### config.mk
export PLATFORM = asap7
export DESIGN_NAME = qc_cyclic_shifter_pipe
export DESIGN_NICKNAME = d
export VERILOG_FILES = /design/src/rtl/qc_cyclic_shifter_pipe.sv
export SDC_FILE = /design/constraint.sdc
export NUM_CORES = 2
export LEC_CHECK = 0
export BUFFER_PORTS_ARGS = -buffer_cell BUFx2_ASAP7_75t_R
export CAP_MARGIN = 20
export CORE_ASPECT_RATIO = 1.2
export CORE_MARGIN = 1
export CORE_UTILIZATION = 68
export CORNER = TC
export CTS_BUF_LIST = BUFx16f_ASAP7_75t_R
export DETAILED_ROUTE_END_ITERATION = 7
export PLACE_DENSITY = 0.95
export RECOVER_POWER = 50
export SYNTH_ARGS = -nofsm -noshare
export SYNTH_HDL_FRONTEND = slang
export SYNTH_SLANG_ARGS = --single-unit
### constraint.sdc
# times in ps, capacitances in fF
create_clock -name CLK -period 480 [get_ports CLK]
set_input_delay 96 -clock CLK [delete_from_list [all_inputs] [get_ports CLK]]
set_output_delay 96 -clock CLK [all_outputs]
set_load 2 [all_outputs]
### src/rtl/qc_cyclic_shifter_pipe.sv
// rtl/qc_cyclic_shifter_pipe.sv - pipelined modulo-Z cyclic shifter with valid/ready and tag sideband
// A rotation by s within a Z-bit field is split into a right shift and a left shift that are ORed and masked.
module qc_cyclic_shifter_pipe #(
    parameter int MAXZ           = 81,
    parameter int LEVELS_PER_REG = 1,
    parameter int TAG_W          = 8,
    localparam int SW            = $clog2(MAXZ),
    localparam int ZW            = $clog2(MAXZ + 1)
) (
    input  logic             CLK,
    input  logic             rst_n,
    input  logic             in_valid,
    output logic             in_ready,
    input  logic [MAXZ-1:0]  in_data,
    input  logic [SW-1:0]    in_shift,
    input  logic [ZW-1:0]    in_z,
    input  logic             in_dir_left,
    input  logic [TAG_W-1:0] in_tag,
    output logic             out_valid,
    input  logic             out_ready,
    output logic [MAXZ-1:0]  out_data,
    output logic [TAG_W-1:0] out_tag,
    output logic             out_err
);

    localparam int NLEV  = SW;
    localparam int DEPTH = (NLEV + LEVELS_PER_REG - 1) / LEVELS_PER_REG;

    function automatic logic [MAXZ-1:0] shr_levels(input logic [MAXZ-1:0] x, input logic [SW-1:0] a,
                                                   input int lo, input int hi);
        logic [MAXZ-1:0] y;
        y = x;
        for (int k = 0; k < SW; k++) begin
            if (k >= lo && k < hi && a[k]) y = y >> (1 << k);
        end
        return y;
    endfunction

    function automatic logic [MAXZ-1:0] shl_levels(input logic [MAXZ-1:0] x, input logic [SW-1:0] a,
                                                   input int lo, input int hi);
        logic [MAXZ-1:0] y;
        y = x;
        for (int k = 0; k < SW; k++) begin
            if (k >= lo && k < hi && a[k]) y = y << (1 << k);
        end
        return y;
    endfunction

    // Index 0 is the entry point; index j+1 is the register output of stage j.
    logic [MAXZ-1:0]  s_r   [DEPTH+1];
    logic [MAXZ-1:0]  s_l   [DEPTH+1];
    logic [MAXZ-1:0]  s_m   [DEPTH+1];
    logic [TAG_W-1:0] s_tag [DEPTH+1];
    logic             s_err [DEPTH+1];
    logic             s_v   [DEPTH+1];
    logic [SW-1:0]    s_ra  [DEPTH];
    logic [SW-1:0]    s_la  [DEPTH];

    logic            adv;
    logic            legal;
    logic [MAXZ-1:0] zmask;
    logic [MAXZ-1:0] ent_mask;
    logic [SW-1:0]   comp_s;

    assign adv      = !out_valid || out_ready;
    assign in_ready = adv;

    // Rotating right by s equals (d >> s) | (d << (Z-s)); left rotation swaps the two amounts.
    always_comb begin
        for (int k = 0; k < MAXZ; k++) zmask[k] = (ZW'(k) < in_z);
        legal    = (in_z != '0) && (in_z <= ZW'(MAXZ)) && (ZW'(in_shift) < in_z);
        comp_s   = (in_shift == '0) ? '0 : (in_z[SW-1:0] - in_shift);
        ent_mask = legal ? zmask : '0;
    end

    assign s_r[0]   = in_data & ent_mask;
    assign s_l[0]   = in_data & ent_mask;
    assign s_m[0]   = ent_mask;
    assign s_tag[0] = in_tag;
    assign s_err[0] = !legal;
    assign s_v[0]   = in_valid;
    assign s_ra[0]  = in_dir_left ? comp_s : in_shift;
    assign s_la[0]  = in_dir_left ? in_shift : comp_s;

    for (genvar j = 0; j < DEPTH; j++) begin : g_stage
        localparam int LO = j * LEVELS_PER_REG;
        localparam int HI = (LO + LEVELS_PER_REG > NLEV) ? NLEV : LO + LEVELS_PER_REG;

        logic [MAXZ-1:0]  r_q, l_q, m_q;
        logic [TAG_W-1:0] tag_q;
        logic             err_q, v_q;

        always_ff @(posedge CLK) begin
            if (!rst_n) begin
                r_q   <= '0;
                l_q   <= '0;
                m_q   <= '0;
                tag_q <= '0;
                err_q <= 1'b0;
                v_q   <= 1'b0;
            end else if (adv) begin
                r_q   <= shr_levels(s_r[j], s_ra[j], LO, HI);
                l_q   <= shl_levels(s_l[j], s_la[j], LO, HI);
                m_q   <= s_m[j];
                tag_q <= s_tag[j];
                err_q <= s_err[j];
                v_q   <= s_v[j];
            end
        end

        assign s_r[j+1]   = r_q;
        assign s_l[j+1]   = l_q;
        assign s_m[j+1]   = m_q;
        assign s_tag[j+1] = tag_q;
        assign s_err[j+1] = err_q;
        assign s_v[j+1]   = v_q;

        // The final stage has no further levels, so it needs no shift amounts.
        if (j < DEPTH - 1) begin : g_amt
            logic [SW-1:0] ra_q, la_q;

            always_ff @(posedge CLK) begin
                if (!rst_n) begin
                    ra_q <= '0;
                    la_q <= '0;
                end else if (adv) begin
                    ra_q <= s_ra[j];
                    la_q <= s_la[j];
                end
            end

            assign s_ra[j+1] = ra_q;
            assign s_la[j+1] = la_q;
        end
    end

    assign out_valid = s_v[DEPTH];
    assign out_data  = (s_r[DEPTH] | s_l[DEPTH]) & s_m[DEPTH];
    assign out_tag   = s_tag[DEPTH];
    assign out_err   = s_err[DEPTH];

endmodule

==> metrics.cfg <==
[global_routing]
grt_util_all_layers = 0.168
grt_pass1_wl_microns = 42000
grt_pass1_vias = 71800
grt_overflow = 0
grt_max_degree = 185

[drt]
wl_per_cell_microns = 2.95
num_vias = 86200
wirelength_microns = 28800
wl_m2_microns = 8860
first_iter_violations = 3969
first_pass_iters = 7
vias_per_cell = 8.83
dr_wl_m3_microns = 13900
antenna_left = 0
dr_wl_m4_microns = 5000
drc = 0

[worst_setup_path]
critPathLaunch = out_valid
r2r_cells = 5
crit_type = flop to flop
cp_slowest_cell = BUFx2
cp.depth = 5
required_ps = 568
reg2reg_from = out_valid
cp_cell_sequence = NOR2x2 -> BUFx2 -> BUFx10 -> OR3x1 -> OA211x2
crit_buf_inv = 2
rrSetupSlack_ps = -0.5
slowest_delay_ps = 87
path_max_fanout = 117
reg2reg_to = g_stage[0].g_amt.la_q[2]
critical_path_arrival_ps = 569
path_delay_family = buffers and inverters
crit_path_end_kind = flop
worstSetupStartpointType = flop
crit_end = g_stage[0].g_amt.la_q[2]

[clocking]
htree_levels = 3
postCtsSetupRepairBufs = 0
ctsResizeCount = 0
root_buffer = BUFx16f
hold_buffers = 0
clock_latency_ps = 100
clk_pin_slew_ps = 22
clockBufferDepth = 3
clkSinkCount = 1813
numCtsBuffers = 88
cts_tree = done

[power]
powerDensity_nw_per_um2 = 7410
p_leak_uw = 1.21
vdd_drop_max_uv = 4000
p_total_uw = 9160

[layout]
area_growth_pct = 1.78
multi_input_area_sq_um = 569
fillers = 7427
final_cells = 9761
final_nets = 9370
final_layout_size_suffix_gt1_frac = 0.361
seq_area_sq_um = 529
diodes = 0

[worst_hold_path]
hold_path_class = input port to flop
hp-start = in_data[0]

[sta]
post-route-period-util = 1.00
finalSetupTns_ps = -0.495
drv_slew = 554
setup_viol = 1
rsz0062_at_grt = false
hold_viol = 0
finClkSkew_ps = 13.8
fmax_ghz = 2.08
setup_slack_ps = -0.495
slew-limit-headroom = -0.373
worst_pin_slew_ps = 439
hold_slack_ps = 34.2
fin_crit_ps = 480

[floorplan]
die_h_microns = 48.3
core-area_sq_um = 1780
rows = 171
initial_core_util = 0.683
dieArea_sq_um = 1960
num_io_pins = 200
dieWidth_microns = 40.6

[yosys]
syn_nets = 9769
postSynthAreaPerCell_sq_um = 0.126
synth_area_leader_cell = DFFHQNx1
syn_inst = 9660
yosysWarningCount = 1
syn_area_sq_um = 1210
yosysTopAreaCellShare = 0.435
ys_seq_elements = 1813
post_synth_num_cell_types = 39
synth.yosys.seq_area_share = 0.435
synth.area.top_cells = DFFHQNx1 44%, OA211x2 13%, NAND2x1 9.4%, AND2x2 5.5%, OA21x2 5.5%

[flow_run]
drv_cap = 1

[place]
placedCellCount = 9598
dp_hpwl_microns = 20600
portBuffers = 199
place.gp.congestion = 0.632

[run_status]
violations = capacitance limit, slew limit, setup timing
status = finished, violations left

logic make-up (layout without fill, tap and decap cells):
kind of cell | after synthesis | count (layout) | synth area share
AND/OR/NAND/NOR | 2893 | 2893 | 0.209
AO/OA/AOI/OAI | 2891 | 2891 | 0.257
buffers and inverters | 2046 | 1719 | 0.0959
flip-flops | 1813 | 1813 | 0.435
XOR/XNOR | 13 | 13 | 0.00173
adder cells (fa/ha/maj) | 4 | 4 | 0.000492
report_power, final:
| group | total, uW | switching, uW | internal, uW |
|---|---|---|---|
| Clock | 3100 | 1580 | 1520 |
| Combinational | 1190 | 587 | 605 |
| Sequential | 4870 | 131 | 4740 |
| Total | 9160 | 2300 | 6860 |
placed cells by master, fill, tap and decap left out, types with 3 or more instances in the layout:
| cell | n |
|---|---|
| AND2x2 | 765 |
| AND3x1 | 378 |
| AND4x1 | 33 |
| AO21x1 | 572 |
| AO22x1 | 10 |
| AO31x2 | 5 |
| AO32x1 | 184 |
| AOI21x1 | 84 |
| BUFx10 | 12 |
| BUFx16f | 103 |
| BUFx2 | 236 |
| BUFx24 | 4 |
| BUFx3 | 77 |
| BUFx6f | 48 |
| CKINVDCx5p33 | 3 |
| DFFHQNx1 | 1801 |
| DFFHQNx3 | 12 |
| INVx1 | 1185 |
| INVx2 | 30 |
| INVx3 | 11 |
| INVx5 | 3 |
| MAJx2 | 3 |
| NAND2x1 | 1303 |
| NOR2x1 | 357 |
| OA211x2 | 1354 |
| OA21x2 | 654 |
| OAI21x1 | 5 |
| OAI22x1 | 16 |
| OR2x2 | 28 |
| OR3x1 | 19 |
| OR4x1 | 5 |
| XNOR2x2 | 5 |
| XOR2x2 | 7 |
metal layers:
metal	share of wire	track usage
M7	0.0010	0.00141
M6	0.00045	0.0000312
M5	0.034	0.0394
M4	0.17	0.0429
M3	0.48	0.337
M2	0.31	0.403
area by class of cell:
class	count	share of cell area
Clock buffer	103	0.0267
Clock inverter	59	0.00431
Inverter	1180	0.0418
Multi-Input combinational cell	5801	0.461
Sequential cell	1813	0.428
Tap cell	428	0.0101
Timing Repair Buffer	377	0.0284
worst min-delay path by stage:
stage                     cells past startpoint  slack, ps                 end
after floorplan                               1         53  g_stage[0].m_q[72]
after global placement                        1         55  g_stage[0].m_q[78]
after detailed placement                      1         55  g_stage[0].m_q[78]
after CTS                                     3         25  g_stage[0].r_q[30]
after global routing                          3         29   g_stage[0].l_q[1]
final                                         3         34   g_stage[0].l_q[1]
worst min-delay path, cell delays in order:
cell and delay, ps:
BUFx2 17, AND3x1 15, OA21x2 22
Yosys cell counts (all sizes together):
library cell and number:
DFFHQN 1813, OA211 1354, NAND2 1304, INV 1180, BUF 866, AND2 766, OA21 654, AO21 572
AND3 378, NOR2 358, AO32 184, AOI21 84, AND4 33, OR2 28, OR3 19, OAI22 16
AO22 10, XOR2 8, AO31 5, OAI21 5, OR4 5, XNOR2 5, MAJ 3, AO221 2
AOI211 2, AND5 1, AO211 1, AOI22 1, FA 1, NAND3 1, OA22 1
sequential cells by signal, indices dropped and copies added (netlist names):
signal,flops
g_stage.err_q,6
g_stage.g_amt.la_q,21
g_stage.g_amt.ra_q,21
g_stage.l_q,567
g_stage.m_q,567
g_stage.r_q,567
g_stage.tag_q,48
g_stage.v_q,6
out_err,1
out_tag,8
out_valid,1
metrics by stage:
step / worst slack, ps / util / cell area (sq um)
5_1_grt: 22.1 / 0.695 / 1240
4_1_cts: 47.3 / 0.696 / 1240
3_3_place_gp: 37.7 / 0.674 / 1200
3_5_place_dp: 32.8 / 0.674 / 1200
2_1_floorplan: 113 / - / 1210
6_report: -0.495 / 0.695 / 1240
Power figures use the tool's default switching activity.
